<file path="src/rtl/irq_ctrl.sv">
// Interrupt aggregator: edge-detects sources into pending bits, masks them and
// drives one registered active-low interrupt line. CSR window is five registers.
module irq_ctrl #(
    parameter logic [4:0] BASE_ADDR = 5'h0,
    parameter int         NUM_SRC   = 8
) (
    input  logic               clk,
    input  logic               rst_n,
    input  logic [4:0]         csr_a,
    input  logic [7:0]         csr_di,
    input  logic               csr_we,
    output logic [7:0]         csr_do,
    input  logic [NUM_SRC-1:0] src,
    output logic               irq_n
);

    logic [NUM_SRC-1:0] ie_q, ie_d;
    logic [NUM_SRC-1:0] ip_q, ip_d;
    logic [NUM_SRC-1:0] ovf_q, ovf_d;
    logic [NUM_SRC-1:0] src_q, src_d;
    logic               gen_q, gen_d;
    logic               irq_n_q, irq_n_d;

    logic [4:0]         off;
    logic               in_win;
    logic [NUM_SRC-1:0] ev, clr_ip, clr_ovf;
    logic [7:0]         ie_rd, ip_rd, ovf_rd, src_rd;

    // Offset arithmetic wraps in 5 bits so a window near the top of the map still decodes.
    assign off    = csr_a - BASE_ADDR;
    assign in_win = (off < 5'd5);
    assign ev     = src & ~src_q;

    always_comb begin
        clr_ip  = '0;
        clr_ovf = '0;
        ie_d    = ie_q;
        gen_d   = gen_q;
        if (csr_we && in_win) begin
            case (off)
                5'd0:    ie_d    = csr_di[NUM_SRC-1:0];
                5'd1:    clr_ip  = csr_di[NUM_SRC-1:0];
                5'd2:    clr_ovf = csr_di[NUM_SRC-1:0];
                5'd3:    gen_d   = csr_di[0];
                default: ;
            endcase
        end
        // A new edge always wins over a clear; a lost event only counts if not cleared now.
        ip_d    = ev | (ip_q & ~clr_ip);
        ovf_d   = (ev & ip_q & ~clr_ip) | (ovf_q & ~clr_ovf);
        src_d   = src;
        irq_n_d = ~(gen_q & |(ip_q & ie_q));
    end

    always_ff @(posedge clk) begin
        if (!rst_n) begin
            ie_q    <= '0;
            ip_q    <= '0;
            ovf_q   <= '0;
            src_q   <= '0;
            gen_q   <= 1'b0;
            irq_n_q <= 1'b1;
        end else begin
            ie_q    <= ie_d;
            ip_q    <= ip_d;
            ovf_q   <= ovf_d;
            src_q   <= src_d;
            gen_q   <= gen_d;
            irq_n_q <= irq_n_d;
        end
    end

    always_comb begin
        ie_rd  = '0;
        ip_rd  = '0;
        ovf_rd = '0;
        src_rd = '0;
        ie_rd[NUM_SRC-1:0]  = ie_q;
        ip_rd[NUM_SRC-1:0]  = ip_q;
        ovf_rd[NUM_SRC-1:0] = ovf_q;
        src_rd[NUM_SRC-1:0] = src_q;
        csr_do = '0;
        if (in_win) begin
            case (off)
                5'd0:    csr_do = ie_rd;
                5'd1:    csr_do = ip_rd;
                5'd2:    csr_do = ovf_rd;
                5'd3:    csr_do = {~irq_n_q, 6'b0, gen_q};
                5'd4:    csr_do = src_rd;
                default: csr_do = '0;
            endcase
        end
    end

    assign irq_n = irq_n_q;

endmodule

</file>
<file path="config.mk">
export PLATFORM = ihp-sg13g2
export DESIGN_NAME = irq_ctrl
export DESIGN_NICKNAME = d
export VERILOG_FILES = /design/src/rtl/irq_ctrl.sv
export SDC_FILE = /design/constraint.sdc
export NUM_CORES = 1
export LEC_CHECK = 0
export BUFFER_PORTS_ARGS = -buffer_cell sg13g2_buf_2
export CAP_MARGIN = 0
export CELL_PAD_IN_SITES_DETAIL_PLACEMENT = 0
export CELL_PAD_IN_SITES_GLOBAL_PLACEMENT = 1
export CORE_ASPECT_RATIO = 1.2
export CORE_UTILIZATION = 40
export DETAILED_ROUTE_END_ITERATION = 6
export PLACE_DENSITY = 0.8
export SLEW_MARGIN = 5
export SYNTH_ARGS = -nofsm -noshare
export SYNTH_HDL_FRONTEND = slang
export SYNTH_SLANG_ARGS = --single-unit
</file>
<file path="constraint.sdc">
create_clock -name clk -period 1.33 [get_ports clk]
set_input_delay 0.133 -clock clk [delete_from_list [all_inputs] [get_ports clk]]
set_output_delay 0.133 -clock clk [all_outputs]
set_load 0.03 [all_outputs]
</file>
# After elaboration in Yosys (flattened, before gate mapping)
# Cells that the tools add are included.
dict set report op_classes {
  reduce_logical 5
  n_eq_ne 4
  n_mux 6
  n_bitwise 14
  magnitude_cmp 1
}
# operator count
set op_table {}
lappend op_table {{$and 8x8->8} 6}
lappend op_table {{$mux 8} 5}
lappend op_table {{$pmux 8 s5} 1}
lappend op_table {{$not 8->8} 3}
lappend op_table {{$or 8x8->8} 2}
lappend op_table {{$eq 5x2->1 const B} 2}
lappend op_table {{$reduce_or 8->1} 1}
lappend op_table {{$eq 5x1->1 const B} 1}
lappend op_table {{$eq 5x3->1 const B} 1}
lappend op_table {{$logic_not 5->1} 1}
lappend op_table {{$lt 5x3->1 const B} 1}
lappend op_table {{$reduce_and 2->1} 2}
lappend op_table {{$not 1->1} 2}
lappend op_table {{$and 1x1->1} 1}
lappend op_table {{$logic_and 1x1->1} 1}
dict set report word_totals {
  elab_cells 36
  inputBits 24
  ff_bits 34
  out_inout_bits 9
}

# Logic depth before layout (Yosys ltp)
# Gate-level depths: netlist (run 1).
dict set report depth {
  ltp_word 6
  depth_mapped 7
  depth_no_buf 4
}

# Worst setup path after synthesis (run 1)
# OpenSTA, ideal clock, no wires.
dict set report synth_timing {
  path_type {input-to-output}
  start {in csr_a[2]}
  end {out csr_do[1]}
  n_path_buf 0
  arrival_time_ns 0.824
  stages 3
  required_time_ns 1.197
  slack_ns 0.373
  path_cell_list {nor3_2 > nand2b_1 > o21ai_1}
}
dict set report synth_between {
  elab_chain_len 3
  elab_cells_between_ends 8
  classes_between {1 x order compare; 4 x eq/ne; 2 x mux; 1 x reduce/logical}
}
# item line
set synth_rtl {}
lappend synth_rtl {{from (decl)} 9} ;# input logic [4:0] csr_a,
lappend synth_rtl {{$eq 5x3->1, or another cell as far along} 84} ;# case (off)
lappend synth_rtl {{$pmux 8 s5} 84}
lappend synth_rtl {{$mux 8 *} 83} ;# if (in_win) begin
lappend synth_rtl {{to (decl)} 12} ;# output logic [7:0] csr_do,
# Mark *: on every way between the ends. The rest lies on a longest branch, timed or not.

# Worst setup path after layout (run 1)
# Same ends and word-level chain as after synthesis.

==> flow_metrics.tcl, run 1 <==
set metrics [dict create \
    synth_ff_type "dfrbpq_1" \
    cts_root_buf "buf_4" \
    crit_type "in2out" \
    hp-start "src[3]" \
    synth.area.top_cells "dfrbpq_1 (49%), o21ai_1 (8.6%), a22oi_1 (6.1%), and2_1 (5.4%), mux2_1 (4.9%)" \
    yosysWarnings 1 \
    syn_inst 215 \
    use_metal2_pct 16.56 \
    cts_buffers 9 \
    metal4_length_um 221 \
    dr_wl_metal3_um 2704 \
    nWellTaps 0 \
    drive_gt1_share_pct 14.48 \
    period_share_pct 85.36 \
    track_usage_pct 6.130 \
    hold_violations 0 \
    clockBufferDepth 2 \
    end_kind "output pin" \
    tightest_slew_ps 375.6 \
    place_area_um2 3896 \
    postLayoutCellArea_um2 4059 \
    cts_resized 0 \
    first_iter_violations 79 \
    cts_setup_buffers 0 \
    crit_required_ps 1200 \
    dp_hpwl_um 5103 \
    yosys.area.top_type_share_pct 49.50 \
    r2r_slack_ps 570 \
    final.setup.tns_ps 0 \
    status "finished clean" \
    synth_area_leader_cell "dfrbpq_1" \
    grt_first_pass_wirelength_um 10650 \
    start_util_pct 41.24 \
    use_metal3_pct 8.890 \
    fp.dieH_um 135.5 \
    grt.overflow.total 0 \
    drv_fanout 0 \
    powerDensity_nw_per_um2 544.5 \
    via_per_inst 5.411 \
    rsz0062_at_grt "no" \
    vdd_drop_max_v 0.003842 \
    crit_start "csr_a[2]" \
    rr_worst_depth 4 \
    r2r-end "ovf_q[7]" \
    finalWirelength_um 6592 \
    grt_use_metal4_pct 0.1207 \
    slew_headroom_pct 85.02 \
    avgSynthCellArea_um2 15.65 \
    cts_hold_buf 0 \
    syn_area_um2 3366 \
    hold_path.class "in2reg" \
    ant_nets 0 \
    antennaDiodeCount 0 \
    clock_sinks 34 \
    insertion_delay_ps 230 \
    synth_seq_cells 34 \
    vias 1607 \
    htree_levels 3 \
    grt-busiest-layer "Metal2" \
    drt-pass1-iter-count 4 \
    critPathArrivalTime_ps 1000 \
    fin_skew_ps 3.764 \
    drc 0 \
    portBuffers 32 \
    die_w_um 118.7 \
    fmax_mhz 880.9 \
    metal2Wirelength_um 3659 \
    synth_cell_type_count 21 \
    io_pins 33 \
    layout.nets 317 \
    p_leak_uw 0.2668 \
    crit_end "csr_do[1]" \
    cts_tree "built" \
    antenna_found_initial 0 \
    final.min_clock_period_ps 1135 \
    fin_util_pct 49.73 \
    r2r-start "src_q[7]" \
    dieArea_um2 16090 \
    area_delta_synth_final_pct 20.59 \
    drv_cap 0 \
    clkTransAtPathRegs_ps 40 \
    cp_max_fo 8 \
    place.gp.congestion 0.4627 \
    post_drt_wl_per_cell_um 22.20 \
    cp-start-kind "input pin" \
    grt_pass1_vias 1656 \
    rows 26 \
    finalSetupViolCount 0 \
    ys_seq_area_share_pct 49.50 \
    drv_slew 0 \
    grt_start_max_net_pins 9 \
    core_area_um2 8161 \
]
## sequential cells by signal, indices dropped and copies added (netlist names)
signal / cells
irq_n: 1
ip_q: 8
gen_q: 1
src_q: 8
ie_q: 8
ovf_q: 8
## cell usage after synthesis (5+ instances only)
cell type,n
dfrbpq_1,34
o21ai_1,32
inv_1,26
and2_1,20
a22oi_1,19
nor2_1,15
nand2_1,14
mux2_1,9
nand3b_1,7
nor2b_1,7
a21oi_1,6
buf_1,6
buf_2,5
nand3_1,5
## worst max-delay path: stages
cell and delay [ps]:
buf_2 60, nor3_2 220, and2_1 250, a22oi_1 120
o21ai_1 70, buf_2 150
## cell type report
| type | count | area [um^2] |
|---|---|---|
| Sequential cell | 34 | 1666 |
| Clock inverter | 6 | 32.66 |
| Tie cell | 34 | 246.8 |
| Inverter | 26 | 141.5 |
| Clock buffer | 9 | 130.6 |
| Timing Repair Buffer | 46 | 393.7 |
| Fill cell | 519 | 4102 |
| Multi-Input combinational cell | 142 | 1448 |
## cells in the final DEF, fill, tap and decap left out, drive strengths merged, types with 6 or more instances in the layout
cell type | netlist | layout
buf | 12 | 55
dfrbpq | 34 | 34
tiehi | 1 | 34
o21ai | 32 | 32
inv | 26 | 32
and2 | 20 | 20
a22oi | 19 | 19
nor2 | 15 | 15
nand2 | 14 | 14
mux2 | 9 | 9
nor2b | 7 | 7
nand3b | 7 | 7
a21oi | 6 | 6
## metrics by stage
step / instances / hold slack [ps] / power [uW] / worst slack, ps
detailed placement: 282 / 291.3 / 1701 / 188.0
finish: 297 / 55.61 / 2210 / 194.7
CTS: 297 / 49.32 / 2227 / 180.6
global placement: 282 / 286.1 / 1697 / 198.6
global route: 297 / 31.38 / 2313 / 79.43
floorplan: 248 / 219.5 / 1630 / 373.2
## power by group
part           internal [uW]  switching (uW)  total (uW)
clock network            261             261         523
logic                   80.7             111         192
registers               1460            33.9        1490
## worst min-delay path by stage
stage / to / cells after the start
3_5_place_dp: src_q[7] / 2
4_1_cts: src_q[7] / 2
2_1_floorplan: src_q[1] / 1
3_3_place_gp: irq_n / 1
5_1_grt: src_q[3] / 2
6_report: src_q[3] / 2
## routing by layer
metal / share of wire [%] / vias up
Metal1: - / 886
Metal2: 56 / 679
Metal3: 41 / 40
Metal4: 3.4 / 2
Metal5: 0.11 / -
## cell families after synthesis
group | after synthesis | synth area share (%)
AO/OA/AOI/OAI | 57 | 16.37
flip-flops | 34 | 49.50
AND/OR/NAND/NOR | 74 | 19.52
multiplexers | 11 | 7.117
other | 1 | 0.2157
buffers and inverters | 38 | 7.279
Note: power is estimated with default switching activity, not from simulation.
==> inputs of run 2 (changes only) <==
Clock period 1.33 ns to 1.3 ns, I/O delays scaled along.
==> run 2 against run 1 <==
- combinational power is 3% higher
- count of clock-buffer cells in the layout stayed put
- total power is 1.7% higher
- highest routed layer is now Metal4
- sequential cell count stayed put
- hold slack better by 4.6 ps
- sequential share of layout area is 0.091 points lower
- register-to-register slack hardly changed
==> flow_metrics.tcl, run 2 (synthesis gave the netlist of run 1 again) <==
set metrics [dict create \
    nWellTaps 0 \
    multi_input_area_um2 1448 \
    grt_start_max_net_pins 9 \
    drive_gt1_share_pct 14.77 \
    final_cell_mix "dfrbpq_1 (34), tiehi (34), buf_2 (34)" \
    insertion_delay_ps 220 \
    hold_path.class "in2reg" \
    p_leak_uw 0.2670 \
    max_stage_delay_ps 280 \
    via_per_inst 5.419 \
    cts_resized 0 \
    start_util_pct 41.24 \
    dieArea_um2 16090 \
    end_kind "output pin" \
    portBuffers 32 \
    drt-pass1-iter-count 4 \
    io_pins 33 \
    powerDensity_nw_per_um2 552.6 \
    clkTransAtPathRegs_ps 40 \
    final.setup.tns_ps 0 \
    fin_skew_ps 3.897 \
    htree_levels 3 \
    drv_fanout 0 \
    place.gp.congestion 0.4599 \
    finalWirelength_um 6762 \
    fillers 509 \
    final.min_clock_period_ps 1154 \
    drc 0 \
    regArea_um2 1666 \
    crit_required_ps 1170 \
    fmax_mhz 866.4 \
    ant_nets 0 \
    rows 26 \
    track_usage_pct 6.272 \
    fp.dieH_um 135.5 \
    clockBufferDepth 2 \
    cts_tree "built" \
    cts_root_buf "buf_4" \
    cts_hold_buf 0 \
    area_delta_synth_final_pct 20.86 \
    place_area_um2 3905 \
    vias 1615 \
    layout.nets 318 \
    core_area_um2 8161 \
    post_drt_wl_per_cell_um 22.69 \
    grt_pass1_vias 1687 \
    cts_buffers 9 \
    cp_max_fo 8 \
    dp_hpwl_um 4994 \
    finalSetupViolCount 0 \
    cp-start-kind "input pin" \
    drv_cap 0 \
    antenna_found_initial 0 \
    hold_violations 0 \
    crit_type "in2out" \
    first_iter_violations 83 \
    critPathArrivalTime_ps 1020 \
    period_share_pct 88.79 \
    die_w_um 118.7 \
    drv_slew 0 \
    slowest_stage "and2_1" \
    grt.overflow.total 0 \
    clock_sinks 34 \
    antennaDiodeCount 0 \
    slew_headroom_pct 90.25 \
    status "finished clean" \
    rsz0062_at_grt "no" \
    cp_cell_sequence "buf_2 > nor3_2 > and2_1 > a22oi_1 > o21ai_1 > buf_2" \
    postLayoutCellArea_um2 4068 \
    cp_common_cell "buf_2" \
    tightest_slew_ps 244.4 \
    grt_first_pass_wirelength_um 10720 \
    vdd_drop_max_v 0.005227 \
    cts_setup_buffers 0 \
]
==> run 2: cell count changes in the layout (fill, tap and decap cells not counted), sizes merged <==
cell	change
buf	+1
==> run 2: critical path: cells and delay by family <==
kind / cells / cell delay (ps)
and+or+nand+nor: 2 / 500
buffers and inverters: 2 / 200
AOI/OAI and AO/OA: 2 / 180
==> run 2: area by class of cell <==
cell class | count | share of cell area [%]
timing repair buffer | 47 | 9.902
clock buffer | 9 | 3.211
tie | 34 | 6.066
sequential | 34 | 40.95
clock inverter | 6 | 0.8029
inverter | 26 | 3.479
multi-input combinational | 142 | 35.59
==> run 2: through the flow <==
| step | worst slack, ps | std cells | utilization [%] | hold slack (ps) | total power [uW] |
|---|---|---|---|---|---|
| after CTS | 150.6 | 298 | 49.84 | 47.49 | 2267 |
| after global routing | 36.26 | 298 | 49.84 | 33.56 | 2357 |
| after global placement | 170.5 | 283 | 47.84 | 283.3 | 1740 |
| after detailed placement | 152.7 | 283 | 47.84 | 288.5 | 1741 |
| after floorplan | 349.2 | 248 | - | 216.5 | 1667 |
| final | 145.8 | 298 | 49.84 | 60.22 | 2248 |
==> run 2: worst paths after layout <==
path	start	end	slack (ps)	cells past startpoint
setup / recovery	csr_a[2]	csr_do[5]	150	6
hold / removal	src[3]	src_q[3]	60	2
setup reg to reg	src_q[7]	ovf_q[7]	560	4
hold reg to reg	ovf_q[4]	ovf_q[4]	320	2
==> run 2: metal layers <==
layer,vias up,track usage [%],routed length (um)
Metal1,884,-,-
Metal2,695,17.65,3723
Metal3,36,8.667,2751
Metal4,0,0,287
Metal5,-,0,0
==> run 2: report_power, final <==
part	total (uW)	switching [uW]	internal, uW
Sequential	1530	35.3	1500
Combinational	197	114	83.3
Clock	520	253	267
==> inputs of run 3 (changes only) <==
Clock period 1.3 ns to 1.17 ns, I/O delays scaled along.
==> run 3 against run 2 <==
- critical path type unchanged
- critical endpoint is now csr_do[1]
- setup slack got worse by 33 ps
- largest cell class unchanged
- sequential power rose by 11%
- clock power rose by 16%
- die area did not move
- first-iteration DRC count rose by 35%
- critical path depth did not move
==> flow_metrics.tcl, run 3 (synthesis gave the netlist of run 1 again) <==
set metrics [dict create \
    drv_fanout 0 \
    fp.dieH_um 135.5 \
    rsz0062_at_grt "no" \
    tightest_slew_ps 209.9 \
    final_cells 301 \
    portBuffers 32 \
    crit_required_ps 1050 \
    dp_cells 286 \
    fin_skew_ps 5.259 \
    clockBufferDepth 2 \
    start_util_pct 41.24 \
    core_area_um2 8161 \
    status "finished clean" \
    grt_start_max_net_pins 9 \
    rows 26 \
    htree_levels 3 \
    crit_type "in2out" \
    grt_pass1_vias 1684 \
    metal4_length_um 78 \
    end_kind "output pin" \
    drc 0 \
    critPathArrivalTime_ps 940 \
    powerDensity_nw_per_um2 612.6 \
    drv_slew 0 \
    cts_hold_buf 0 \
    cts_resized 0 \
    dr_wl_metal3_um 2890 \
    cts_tree "built" \
    slew_headroom_pct 91.63 \
    area_delta_synth_final_pct 22.80 \
    hold_violations 0 \
    cp-start-kind "input pin" \
    hold_path.class "in2reg" \
    first_iter_violations 112 \
    io_pins 33 \
    vias 1594 \
    nWellTaps 0 \
    post_drt_wl_per_cell_um 22.83 \
    drt-pass1-iter-count 4 \
    vdd_drop_max_v 0.007241 \
    via_per_inst 5.296 \
    place.gp.congestion 0.4685 \
    fmax_mhz 946.0 \
    r2r_slack_ps 390 \
    cts_setup_buffers 0 \
    cts_buffers 9 \
    ant_nets 0 \
    antenna_found_initial 0 \
    final_cell_mix "buf_2 (36), dfrbpq_1 (34), tiehi (34)" \
    die_w_um 118.7 \
    drv_cap 0 \
    dp_hpwl_um 5087 \
    insertion_delay_ps 230 \
    track_usage_pct 6.240 \
    layout.nets 321 \
    cp_max_fo 6 \
    final.setup.tns_ps 0 \
    period_share_pct 90.35 \
    finalSetupViolCount 0 \
    antennaDiodeCount 0 \
    drive_gt1_share_pct 16.28 \
    cts_root_buf "buf_4" \
    clkTransAtPathRegs_ps 40 \
    final.min_clock_period_ps 1057 \
    finalWirelength_um 6873 \
    p_leak_uw 0.2638 \
    grt.overflow.total 0 \
    metal2Wirelength_um 3905 \
    clock_sinks 34 \
    final_common_cell "buf_2" \
    grt_first_pass_wirelength_um 10520 \
    dieArea_um2 16090 \
]
[run 3: changes by cell type in the layout (fill, tap and decap cells not counted), sizes merged]
cell  before  now
buf       56   59
[run 3: routing by layer]
| metal | share of wire, % | global-route usage (%) | vias up |
|---|---|---|---|
| Metal1 | - | - | 893 |
| Metal3 | 42 | 9.515 | 15 |
| Metal2 | 57 | 16.35 | 686 |
| Metal4 | 1.1 | 0 | 0 |
| Metal5 | 0 | 0 | - |
[run 3: per-stage QoR]
stage / util (%) / cell area, um^2 / setup WS (ps) / hold slack [ps] / total power (uW)
3_3_place_gp: 48.64 / 3970 / 120.0 / 274.0 / 1939
3_5_place_dp: 48.64 / 3970 / 109.0 / 275.1 / 1942
4_1_cts: 50.64 / 4133 / 105.7 / 31.19 / 2540
6_report: 50.64 / 4133 / 112.9 / 37.55 / 2532
2_1_floorplan: - / 3605 / 245.2 / 203.5 / 1853
5_1_grt: 50.64 / 4133 / 23.05 / 19.20 / 2633
[run 3: worst max-delay path, cell delays in order]
cell	delay [ps]
buf_2	70
nor3_2	180
and2_1	270
a22oi_1	130
o21ai_1	50
buf_2	130
[run 3: layout make-up]
cell class / instances / area (um^2)
fill: 515 / 4028
clock buffer: 9 / 130.6
tie: 34 / 246.8
multi-input combinational: 142 / 1448
timing repair buffer: 50 / 468.1
inverter: 26 / 141.5
clock inverter: 6 / 32.66
sequential: 34 / 1666
[run 3: worst paths after layout]
path	from	to	cells past startpoint
min reg2reg	gen_q	irq_n	1
max	csr_a[2]	csr_do[1]	6
min	src[6]	src_q[6]	2
max reg2reg	src_q[5]	ovf_q[5]	4
[run 3: where the power goes]
| part | total, uW | internal, uW | switching, uW |
|---|---|---|---|
| clock network | 604 | 297 | 307 |
| logic | 230 | 98.8 | 131 |
| registers | 1700 | 1660 | 37.5 |
